[src/rtl/adc_fe_pkg.sv]
// adc_fe_pkg: shared frame-state encoding and ADC front-end geometry for scheduler and serializer
package adc_fe_pkg;
  typedef enum logic [1:0] {IDLE, CONV, WAIT, XFER} state_e;
  localparam int ADC_CHIP_NO = 4;
  localparam int XFER_CYCLES = 20 + 12 * ADC_CHIP_NO * 2;
  function automatic int max_int(input int a, input int b);
    return a > b ? a : b;
  endfunction
endpackage

[src/rtl/adc_period_timer.sv]
// adc_period_timer: frame pacing tick with a floor on the programmed period; held idle while run is low
module adc_period_timer #(
  parameter int PERIOD_W   = 16,
  parameter int MIN_PERIOD = 128
) (
  input  logic                clkin,
  input  logic                rst_n,
  input  logic                run,
  input  logic [PERIOD_W-1:0] period,
  output logic                tick
);
  logic [PERIOD_W-1:0] cnt_q, cnt_d, eff_period;
  assign eff_period = period < PERIOD_W'(MIN_PERIOD) ? PERIOD_W'(MIN_PERIOD) : period;
  assign tick = run && cnt_q == '0;
  assign cnt_d = !run ? '0 : tick ? eff_period - PERIOD_W'(1) : cnt_q - PERIOD_W'(1);
  // countdown register; zero while stopped so the first run cycle ticks
  always_ff @(posedge clkin or negedge rst_n)
    if (!rst_n) cnt_q <= '0;
    else cnt_q <= cnt_d;
endmodule

[src/rtl/adc_frame_scheduler.sv]
// adc_frame_scheduler: sequences convst, busy wait, serializer enable and transfer per frame; ADC_BUSY_TIMEOUT_EN adds a busy-wait timeout and busy_to
module adc_frame_scheduler #(
  parameter int ADC_CHIP_NO = adc_fe_pkg::ADC_CHIP_NO,
  parameter int CONVST_W    = 3,
  parameter int XFER_CYCLES = adc_fe_pkg::XFER_CYCLES,
  parameter int PERIOD_W    = 16,
  parameter int MIN_PERIOD  = 128,
  parameter int TIMEOUT_CYC = 255
) (
  input  logic                   clkin,
  input  logic                   rst_n,
  input  logic                   run,
  input  logic [PERIOD_W-1:0]    period,
  input  logic [ADC_CHIP_NO-1:0] busy,
  input  logic                   clr_ovr,
  output logic                   convst_bar,
  output logic                   xfer_en,
  output logic                   frame_done,
  output logic                   active,
  output logic                   overrun,
`ifdef ADC_BUSY_TIMEOUT_EN
  output logic                   busy_to,
`endif
  output logic [PERIOD_W-1:0]    frame_cnt
);
  import adc_fe_pkg::*;
  localparam int CNT_W = $clog2(max_int(max_int(CONVST_W, XFER_CYCLES), TIMEOUT_CYC) + 1);
  state_e state_q, state_d;
  logic [CNT_W-1:0] cnt_q, cnt_d;
  logic [PERIOD_W-1:0] frame_cnt_q;
  logic tick, busy_any, xfer_done, to_hit, overrun_d;
  logic convst_bar_q, xfer_en_q, frame_done_q, active_q, overrun_q;
  adc_period_timer #(.PERIOD_W(PERIOD_W), .MIN_PERIOD(MIN_PERIOD)) u_timer (
    .clkin(clkin),
    .rst_n(rst_n),
    .run(run),
    .period(period),
    .tick(tick)
  );
  assign busy_any = |busy;
  assign xfer_done = state_q == XFER && cnt_q == '0;
  assign overrun_d = (tick && state_q != IDLE) || (overrun_q && !clr_ovr);
`ifdef ADC_BUSY_TIMEOUT_EN
  assign to_hit = state_q == WAIT && busy_any && cnt_q >= CNT_W'(TIMEOUT_CYC - 1);
`else
  assign to_hit = 1'b0;
`endif
  // frame sequencing; cnt_q is the per-state phase counter (WAIT counts up from 0, so 0 marks the mandatory first cycle)
  always_comb begin
    state_d = state_q;
    cnt_d = cnt_q;
    case (state_q)
      IDLE: if (tick) begin
        state_d = CONV;
        cnt_d = CNT_W'(CONVST_W - 1);
      end
      CONV: begin
        cnt_d = cnt_q - CNT_W'(1);
        if (cnt_q == '0) begin
          state_d = WAIT;
          cnt_d = '0;
        end
      end
      WAIT: begin
`ifdef ADC_BUSY_TIMEOUT_EN
        cnt_d = cnt_q + CNT_W'(1);
`else
        cnt_d = CNT_W'(1);
`endif
        if (cnt_q != '0 && !busy_any) begin
          state_d = XFER;
          cnt_d = CNT_W'(XFER_CYCLES - 1);
        end else if (to_hit) begin
          state_d = IDLE;
          cnt_d = '0;
        end
      end
      default: begin
        cnt_d = cnt_q - CNT_W'(1);
        if (cnt_q == '0) begin
          state_d = IDLE;
          cnt_d = '0;
        end
      end
    endcase
  end
  // state, counters and registered outputs derived from the next state so they line up with it
  always_ff @(posedge clkin or negedge rst_n)
    if (!rst_n) begin
      state_q <= IDLE;
      cnt_q <= '0;
      convst_bar_q <= 1'b1;
      xfer_en_q <= 1'b0;
      frame_done_q <= 1'b0;
      active_q <= 1'b0;
      overrun_q <= 1'b0;
      frame_cnt_q <= '0;
    end else begin
      state_q <= state_d;
      cnt_q <= cnt_d;
      convst_bar_q <= state_d != CONV;
      xfer_en_q <= state_d == XFER && state_q != XFER;
      frame_done_q <= xfer_done;
      active_q <= state_d != IDLE;
      overrun_q <= overrun_d;
      frame_cnt_q <= xfer_done ? frame_cnt_q + PERIOD_W'(1) : frame_cnt_q;
    end
`ifdef ADC_BUSY_TIMEOUT_EN
  logic busy_to_q;
  // sticky timeout flag; a new timeout wins over a simultaneous clear
  always_ff @(posedge clkin or negedge rst_n)
    if (!rst_n) busy_to_q <= 1'b0;
    else busy_to_q <= to_hit || (busy_to_q && !clr_ovr);
  assign busy_to = busy_to_q;
`endif
  assign convst_bar = convst_bar_q;
  assign xfer_en = xfer_en_q;
  assign frame_done = frame_done_q;
  assign active = active_q;
  assign overrun = overrun_q;
  assign frame_cnt = frame_cnt_q;
endmodule

[config.mk]
export PLATFORM = ihp-sg13g2
export DESIGN_NAME = adc_frame_scheduler
export DESIGN_NICKNAME = d
export VERILOG_FILES = /design/src/rtl/adc_fe_pkg.sv /design/src/rtl/adc_period_timer.sv /design/src/rtl/adc_frame_scheduler.sv
export SDC_FILE = /design/constraint.sdc
export NUM_CORES = 1
export LEC_CHECK = 0
export BUFFER_PORTS_ARGS = -buffer_cell sg13g2_buf_2
export CAP_MARGIN = 20
export CORE_MARGIN = 17
export CORE_UTILIZATION = 44
export CTS_CLUSTER_SIZE = 7
export DETAILED_ROUTE_END_ITERATION = 10
export GPL_ROUTABILITY_DRIVEN = 0
export MAX_ROUTING_LAYER = Metal4
export SLEW_MARGIN = 20
export SYNTH_ARGS = -nofsm -noshare
export SYNTH_HDL_FRONTEND = slang
export SYNTH_HIERARCHICAL = 1
export SYNTH_SLANG_ARGS = --single-unit
[constraint.sdc]
create_clock -name clkin -period 2.1 [get_ports clkin]
set_clock_uncertainty 0.2 [all_clocks]
set_input_delay 0.42 -clock clkin [delete_from_list [all_inputs] [get_ports clkin]]
set_output_delay 0.42 -clock clkin [all_outputs]
set_load 0.01 [all_outputs]
==> flow_summary_export.csv, run 1 <==
group,metric,value,unit
status,status,"complete, no violations",
route,wl,9720,microns
placement,hpwlAfterDp,7670,microns
power,intPower,2.07,mW
setup_path,slowest_stage,"nor4_2",
synthesis,yosys.area.top_type,"dfrbpq_1",
timing,relSlewSlack,78.8,%
setup_path,worstPathArrival,1.62,ns
synthesis,netlist_area,5060,sq um
route,drt-pass1-iter-count,4,
clock_tree,clock-sinks,47,
power,clock_power_share,11.8,%
timing,hold_viol_final,0,
global_route,grtUsageTotal,9.71,%
power,combPwrFrac,32.2,%
die,boundaryPins,45,
clock_tree,cts-root-buf,"buf_4",
timing,period_needed,1.71,ns
power,fin_total_pwr,3.00,mW
die,die_area,20000,sq um
die,start_util,46.5,%
global_route,antenna_found_initial,0,
synthesis,synth_area_per_cell,15.8,sq um
finish,final_util,52.1,%
finish,layout-drive-gt1-share,18.4,%
die,fp-row-count,27,
clock_tree,ctsHoldBuffers,0,
die,die_h,141,microns
timing,fmax,0.584,GHz
global_route,grt_first_pass_wirelength,16100,microns
route,viasPerCell,6.64,
timing,worstMarginPinSlew,0.530,ns
power,swShare,31.0,%
global_route,grt_max_degree,9,
clock_tree,cts_tree,"done",
hold_path,min_path_type,"reg2reg",
synthesis,ys_top_cells_by_area,"dfrbpq_1 (45%), nor4_2 (5.2%), o21ai_1 (4.5%)",
timing,drv_slew,0,
route,initialDrtViolationCount,225,
synthesis,yosysSeqAreaShare,45.5,%
clock_tree,clock_path_buffers,2,
synthesis,synth_cell_types,30,
die,core,10900,sq um
die,nWellTaps,0,
finish,n_antenna_cell,0,
clock_tree,post_cts_resized,0,
setup_path,critPathMaxStageDelay,0.32,ns
route,via_count,2557,
setup_path,critical_path_class,"reg2reg",
setup_path,crit_fanout,7,
synthesis,syn_inst,320,
timing,drv_fanout,0,
placement,io_buffers,44,
run,max-cap-violations,0,
clock_tree,numCtsBuffers,9,
power,p_switching,0.930,mW
power,seqPwrFrac,56.0,%
clock_tree,clk_pin_slew,0.04,ns
route,wl_per_cell,25.2,microns
finish,n_fill_cell,647,
power,powerDensity,529,nW/um^2
die,die_w,141,microns
synthesis,synth_top_area_share,45.5,%
finish,layout.cells.most_common,"dfrbpq_1",
synthesis,ys_warn_count,4,
setup_path,crit_required,2.01,ns
setup_path,crit_chain,"or4_1 -> nor4_2 -> and2_2 -> a21oi_2 -> a221oi_1 -> nand2b_1",
route,drcViolationCount,0,
finish,syn_to_final_growth,12.0,%
timing,rsz0062_at_grt,"no",
clock_tree,insertion_delay,0.23,ns
setup_path,end_kind,"flop",
timing,finalCritPeriodShare,81.5,%
timing,final.setup.tns,0,ns
power,vdd_ir_drop_max,3800,uV
global_route,grt_overflow,0,
route,final_antenna_net_count,0,
setup_path,cp-start-kind,"flop",
synthesis,synth.net_count,344,
route,wl_metal4,299,microns
timing,setup_viol,0,
clock_tree,cts_setup_buffers,0,
global_route,grt_pass1_vias,2669,
route,wl_metal3,4540,microns
synthesis,synth_seq_cells,47,
route,metal2_length,4880,microns
clock_tree,htreeDepth,3,
finish,final_cell_mix,"dfrbpq_1 (47), buf_2 (45), nor2_1 (27), inv_1 (26), o21ai_1 (25)",
power,leakage,343,nW
finish,nets,410,
-- cells by family (layout without fill, tap and decap cells) --
kind of cell	Yosys count	in the layout	synth area share, %
and+or+nand+nor	152	152	30.8
DFF	47	47	45.5
buffers and inverters	33	98	4.01
AOI/OAI and AO/OA	66	66	13.4
xor gates and xnor gates	22	22	6.31
-- Yosys cell counts (all sizes together) --
| cell | instances |
|---|---|
| dfrbpq | 47 |
| xnor2 | 8 |
| nand4 | 10 |
| and2 | 12 |
| a22oi | 4 |
| and3 | 3 |
| a21o | 4 |
| inv | 25 |
| a21oi | 24 |
| and4 | 2 |
| or2 | 10 |
| nand3b | 4 |
| nand2b | 8 |
| nor2 | 27 |
| a221oi | 9 |
| or4 | 5 |
| nand2 | 16 |
| buf | 8 |
| nor2b | 3 |
| nor3 | 14 |
| xor2 | 14 |
| nand3 | 17 |
| nor4 | 21 |
| o21ai | 25 |
-- worst max-delay path: cells and delay by family (launching register included) --
family	cells	cell delay (ns)
AND/OR/NAND/NOR	4	0.91
AO/OA/AOI/OAI	2	0.26
flip-flops	1	0.21
-- layout make-up --
| type | instances | area, sq um | area share, % |
|---|---|---|---|
| Multi-Input combinational cell | 240 | 2560 | 45.1 |
| Sequential cell | 47 | 2300 | 40.6 |
| Timing Repair Buffer | 63 | 539 | 9.50 |
| Inverter | 25 | 136 | 2.40 |
| Clock buffer | 9 | 131 | 2.30 |
| Clock inverter | 1 | 5.44 | 0.0960 |
-- path summary, 6_finish.rpt --
kind,startpoint,to,slack [ns],cells past startpoint
worst max-delay path,u_timer/cnt_q[10],u_timer/cnt_q[14],0.39,6
worst min-delay path,frame_cnt[15],frame_cnt[15],0.08,1
worst max register to register,u_timer/cnt_q[10],u_timer/cnt_q[14],0.39,6
worst min register to register,frame_cnt[15],frame_cnt[15],0.08,1
max in group asynchronous,rst_n,frame_cnt[7],1.05,3
min in group asynchronous,rst_n,frame_cnt[1],0.23,1
-- power by group through the flow --
stage / Combinational (mW) / Sequential, mW / Clock, mW
floorplan: 0.706 / 1.65 / 0
global placement: 0.949 / 1.69 / 0
detailed placement: 0.957 / 1.70 / 0
CTS: 0.962 / 1.68 / 0.369
global route: 1.10 / 1.70 / 0.404
finish: 0.968 / 1.68 / 0.353
-- registers in the layout, indices dropped and copies added (netlist names) --
register	count
frame_cnt	16
u_timer/cnt_q	16
cnt_q	8
state_q	2
active	1
convst_bar	1
frame_done	1
overrun	1
xfer_en	1
-- stage by stage --
stage / hold slack, ns / std cells / setup slack (ns) / instance area [sq um]
floorplan: 0.0666 / 320 / 0.414 / 5060
global placement: 0.0675 / 375 / 0.240 / 5530
detailed placement: 0.0717 / 375 / 0.225 / 5530
CTS: 0.0843 / 385 / 0.384 / 5670
global route: 0.102 / 385 / 0.212 / 5670
finish: 0.0786 / 385 / 0.388 / 5670
-- metal layers --
metal	global-route usage, %	part of all wire, %
Metal2	17.5	50
Metal5	-	0
Metal4	0	3.1
Metal3	11.2	47
Note: power is estimated with default switching activity, not from simulation.
==> run 2: changes to the inputs <==
PLACE_DENSITY = 0.67   (was default)
clock period = 1.45 ns   (was 2.1 ns; I/O delays follow)
==> flow_summary_export.csv, run 2 (synthesized netlist as in run 1, its figures left out) <==
group,metric,value,unit
power,fin_total_pwr,4.90,mW
setup_path,end_kind,"flop",
setup_path,crit_fanout,4,
finish,n_fill_cell,634,
die,die_h,141,microns
power,swShare,31.4,%
power,p_switching,1.54,mW
power,clock_power_share,10.5,%
placement,hpwlAfterDp,8380,microns
setup_path,r2r_start,"u_timer/cnt_q[13]",
setup_path,r2r_slack,-0.06,ns
clock_tree,clock-sinks,47,
global_route,grt_pass1_vias,2950,
route,routed.top_layer,"Metal4",
placement,dpl_cell_area,6160,sq um
timing,rsz0062_at_grt,"yes",
clock_tree,numCtsBuffers,9,
finish,final_cells,471,
timing,layout_setup_ws,-0.0638,ns
die,nWellTaps,0,
clock_tree,cts-root-buf,"buf_4",
power,powerDensity,754,nW/um^2
setup_path,critPathLaunch,"u_timer/cnt_q[13]",
finish,final_util,59.8,%
setup_path,worstPathArrival,1.42,ns
setup_path,cp.depth,7,
route,wl_per_cell,23.0,microns
finish,post-route-cell-area,6500,sq um
die,die_area,20000,sq um
route,final_antenna_net_count,0,
power,leakage,298,nW
setup_path,critPathMaxStageDelay,0.24,ns
finish,n_antenna_cell,0,
power,combPwrFrac,40.9,%
timing,fmax,0.661,GHz
setup_path,rr_endpoint,"u_timer/cnt_q[13]",
finish,final_cell_mix,"buf_1 (82), buf_2 (59), dfrbpq_1 (45)",
global_route,grtUsageTotal,10.4,%
route,via_count,2887,
route,wl_metal4,351,microns
global_route,grt_max_degree,9,
timing,finalCritPeriodShare,104,%
route,viasPerCell,6.13,
die,core,10900,sq um
route,drt-pass1-iter-count,4,
clock_tree,cts_tree,"done",
setup_path,cp-start-kind,"flop",
clock_tree,htreeDepth,3,
global_route,grt_first_pass_wirelength,17500,microns
setup_path,crit_chain,"or4_1 -> buf_2 -> nor4_2 -> and2_2 -> a21oi_2 -> a221oi_1 -> nand2b_1",
route,wl,10800,microns
global_route,grt_overflow,0,
route,wl_metal3,4610,microns
timing,period_needed,1.51,ns
status,status,"complete, but fails checks",
clock_tree,clock_path_buffers,2,
timing,setup_viol,15,
setup_path,crit_required,1.36,ns
route,initialDrtViolationCount,166,
run,max-cap-violations,0,
placement,io_buffers,44,
setup_path,cp-endpoint,"u_timer/cnt_q[13]",
power,intPower,3.36,mW
die,start_util,46.5,%
hold_path,min_path_type,"reg2reg",
die,boundaryPins,45,
timing,final.setup.tns,-0.365,ns
die,fp-row-count,27,
timing,drv_slew,0,
power,seqPwrFrac,48.7,%
setup_path,path_buf_inv,1,
timing,worstMarginPinSlew,0.227,ns
placement,place_inst,451,
route,metal2_length,5870,microns
setup_path,r2r_cells,7,
finish,layout-drive-gt1-share,22.9,%
timing,drv_fanout,0,
route,drcViolationCount,0,
global_route,antenna_found_initial,0,
die,die_w,141,microns
timing,hold_viol_final,0,
finish,syn_to_final_growth,28.4,%
setup_path,critical_path_class,"reg2reg",
status,violations,"negative setup slack",
power,vdd_ir_drop_max,8230,uV
finish,nets,496,
timing,relSlewSlack,91.0,%
setup_path,slowest_stage,"or4_1",
clock_tree,insertion_delay,0.23,ns
setup_path,critPathTopFamily,"simple AND/OR/NAND/NOR gates",
clock_tree,clk_pin_slew,0.04,ns
finish,layout.cells.most_common,"buf_1",
## run 2: how the worst min path moves through the flow
stage | start | end | slack [ns] | cells after the start
3_3_place_gp | frame_cnt[15] | frame_cnt[15] | 0.07 | 1
3_5_place_dp | frame_cnt[15] | frame_cnt[15] | 0.07 | 1
2_1_floorplan | cnt_q[7] | cnt_q[7] | 0.07 | 1
4_1_cts | frame_cnt[15] | frame_cnt[15] | 0.08 | 1
6_report | frame_cnt[15] | frame_cnt[15] | 0.08 | 1
5_1_grt | frame_cnt[15] | frame_cnt[15] | 0.09 | 1
## run 2: repair_timing
action | CTS | global route
endpoints found under the setup margin | 22 | 28
hold endpoints to repair | 1 | 0
setup buffers | 5 | 4
gates resized for setup | 11 | 12
pin swaps | 8 | 17
hold buffers | 1 | 0
## run 2: final cells by class
cell class                 count  area (sq um)  area share, %
clock buffer                   9           131           2.01
clock inverter                 1          5.44         0.0838
inverter                      25           142           2.18
multi-input combinational    240          2630           40.5
sequential                    47          2310           35.5
timing repair buffer         149          1280           19.8
## run 2: power groups by stage
stage | clock network [mW] | registers [mW] | logic [mW]
floorplan | 0 | 2.39 | 1.04
CTS | 0.524 | 2.37 | 1.86
global placement | 0 | 2.39 | 1.72
detailed placement | 0 | 2.39 | 1.75
global route | 0.569 | 2.41 | 2.22
finish | 0.512 | 2.38 | 2.00
## run 2: through the flow
stage                     setup WS (ns)  hold slack [ns]
after floorplan                 -0.0558           0.0661
after global placement           -0.143           0.0656
after detailed placement         -0.203           0.0664
after CTS                       -0.0527           0.0796
after global routing             -0.178           0.0925
final                           -0.0638           0.0792
## run 2: metal layers
| metal | up-vias | track usage (%) |
|---|---|---|
| Metal5 | - | - |
| Metal3 | 73 | 11.6 |
| Metal1 | 1487 | - |
| Metal2 | 1327 | 19.0 |
| Metal4 | 0 | 0.325 |
==> run 3: changes to the inputs <==
CORE_MARGIN = 24   (was 17)
==> flow_summary_export.csv, run 3 (synthesized netlist as in run 1, its figures left out) <==
group,metric,value,unit
status,status,"complete, but fails checks",
status,violations,"negative setup slack",
run,max-cap-violations,0,
power,powerDensity,752,nW/um^2
global_route,grt_max_degree,9,
placement,hpwlAfterDp,8610,microns
setup_path,crit_fanout,5,
power,fin_total_pwr,4.99,mW
finish,layout-drive-gt1-share,23.8,%
clock_tree,clk_pin_slew,0.04,ns
placement,io_buffers,44,
route,via_count,2897,
global_route,grtUsageTotal,8.90,%
timing,final.setup.tns,-1.36,ns
route,wl,11100,microns
route,final_antenna_net_count,0,
route,wl_per_cell,23.0,microns
setup_path,cp-start-kind,"flop",
timing,fmax,0.634,GHz
power,intPower,3.41,mW
setup_path,crit_required,1.37,ns
hold_path,min_path_type,"reg2reg",
timing,layout_setup_ws,-0.127,ns
timing,drv_slew,0,
timing,hold_viol_final,0,
setup_path,slowest_stage,"or4_1",
power,seqPwrFrac,47.6,%
finish,nets,509,
setup_path,worstPathArrival,1.50,ns
die,core,10900,sq um
global_route,grt_pass1_vias,2887,
finish,layout.cells.most_common,"buf_1",
setup_path,critPathMaxStageDelay,0.23,ns
die,die_h,155,microns
clock_tree,cts_tree,"done",
clock_tree,numCtsBuffers,9,
route,viasPerCell,5.99,
global_route,grt_first_pass_wirelength,17900,microns
timing,relSlewSlack,90.4,%
route,drt-pass1-iter-count,4,
timing,worstMarginPinSlew,0.242,ns
clock_tree,clock_path_buffers,2,
power,p_switching,1.58,mW
timing,rsz0062_at_grt,"yes",
route,drcViolationCount,0,
die,boundaryPins,45,
die,die_area,24100,sq um
die,die_w,155,microns
die,nWellTaps,0,
power,combPwrFrac,42.1,%
setup_path,end_kind,"flop",
global_route,grt_overflow,0,
power,leakage,299,nW
clock_tree,cts-root-buf,"buf_4",
finish,final_cell_mix,"buf_1 (95), buf_2 (58), dfrbpq_1 (42), inv_1 (25), o21ai_1 (25)",
clock_tree,insertion_delay,0.24,ns
timing,drv_fanout,0,
setup_path,crit_chain,"or4_1 -> buf_2 -> nor4_2 -> and2_2 -> a21oi_2 -> buf_2 -> buf_1 -> a21oi_2 -> nor2_1",
power,clock_power_share,10.2,%
die,fp-row-count,27,
placement,dpl_cell_area,6160,sq um
power,swShare,31.6,%
clock_tree,clock-sinks,47,
timing,finalCritPeriodShare,109,%
die,start_util,46.3,%
finish,n_antenna_cell,0,
global_route,antenna_found_initial,0,
power,vdd_ir_drop_max,7210,uV
timing,period_needed,1.58,ns
timing,setup_viol,22,
finish,syn_to_final_growth,31.1,%
clock_tree,htreeDepth,3,
route,initialDrtViolationCount,242,
setup_path,critical_path_class,"reg2reg",
finish,post-route-cell-area,6640,sq um
-- run 3: cell count changes in the layout (fill, tap and decap cells not counted), moves of 2 or more --
cell	change
nor2_2	+2
buf_1	+13
dfrbpq_2	+3
dfrbpq_1	-3
nor2_1	-2
nor3_1	-2
nor3_2	+2
-- run 3: layout make-up --
class                           instances  area (sq um)
Clock buffer                            9           131
Clock inverter                          1          5.44
Fill cell                             611          4290
Inverter                               25           142
Multi-Input combinational cell        240          2660
Sequential cell                        47          2310
Timing Repair Buffer                  162          1380
-- run 3: power by group through the flow --
stage	registers (mW)	clock network (mW)	logic, mW
floorplan	2.39	0	1.04
global placement	2.38	0	1.79
detailed placement	2.39	0	1.83
CTS	2.37	0.527	1.89
global route	2.41	0.574	2.35
finish	2.38	0.509	2.10
-- run 3: worst paths after layout --
| kind | start | end | slack, ns | cells after the start |
|---|---|---|---|---|
| max | u_timer/cnt_q[12] | u_timer/cnt_q[11] | -0.13 | 9 |
| min | frame_cnt[15] | frame_cnt[15] | 0.08 | 1 |
| max reg2reg | u_timer/cnt_q[12] | u_timer/cnt_q[11] | -0.13 | 9 |
| min reg2reg | frame_cnt[15] | frame_cnt[15] | 0.08 | 1 |
| max in group asynchronous | rst_n | frame_cnt[11] | 0.66 | 2 |
| min in group asynchronous | rst_n | overrun | 0.18 | 2 |
-- run 3: metal layers --
layer   global-route usage, %  up-vias  share of wire (%)  routed length [microns]
Metal1                      -     1516                  -                        -
Metal2                   17.1     1297                 55                     6100
Metal3                   9.47       84                 41                     4600
Metal4                      0        0                4.1                      452
Metal5                      -        -                  0                        0
-- run 3: what timing repair did --
action,4_1_cts,5_1_grt
pin swaps,12,38
gates resized for setup,5,26
setup buffers,7,16
hold endpoints to repair,1,0
hold buffers,1,0
endpoints found under the setup margin,20,38
-- run 3: worst max-delay path: cells and delay by family, from the launching register on --
family / cells / cell delay (ns)
and+or+nand+nor: 4 / 0.63
AOI/OAI and AO/OA: 2 / 0.15
DFF: 1 / 0.19
buffers and inverters: 3 / 0.29
-- run 3: metrics by stage --
step	hold WS (ns)	instances	setup slack (ns)	util, %
2_1_floorplan	0.0661	320	-0.0558	-
3_3_place_gp	0.0666	453	-0.140	56.4
3_5_place_dp	0.0696	453	-0.191	56.4
4_1_cts	0.0837	470	-0.0717	58.3
5_1_grt	0.0958	484	-0.219	60.7
6_report	0.0798	484	-0.127	60.7
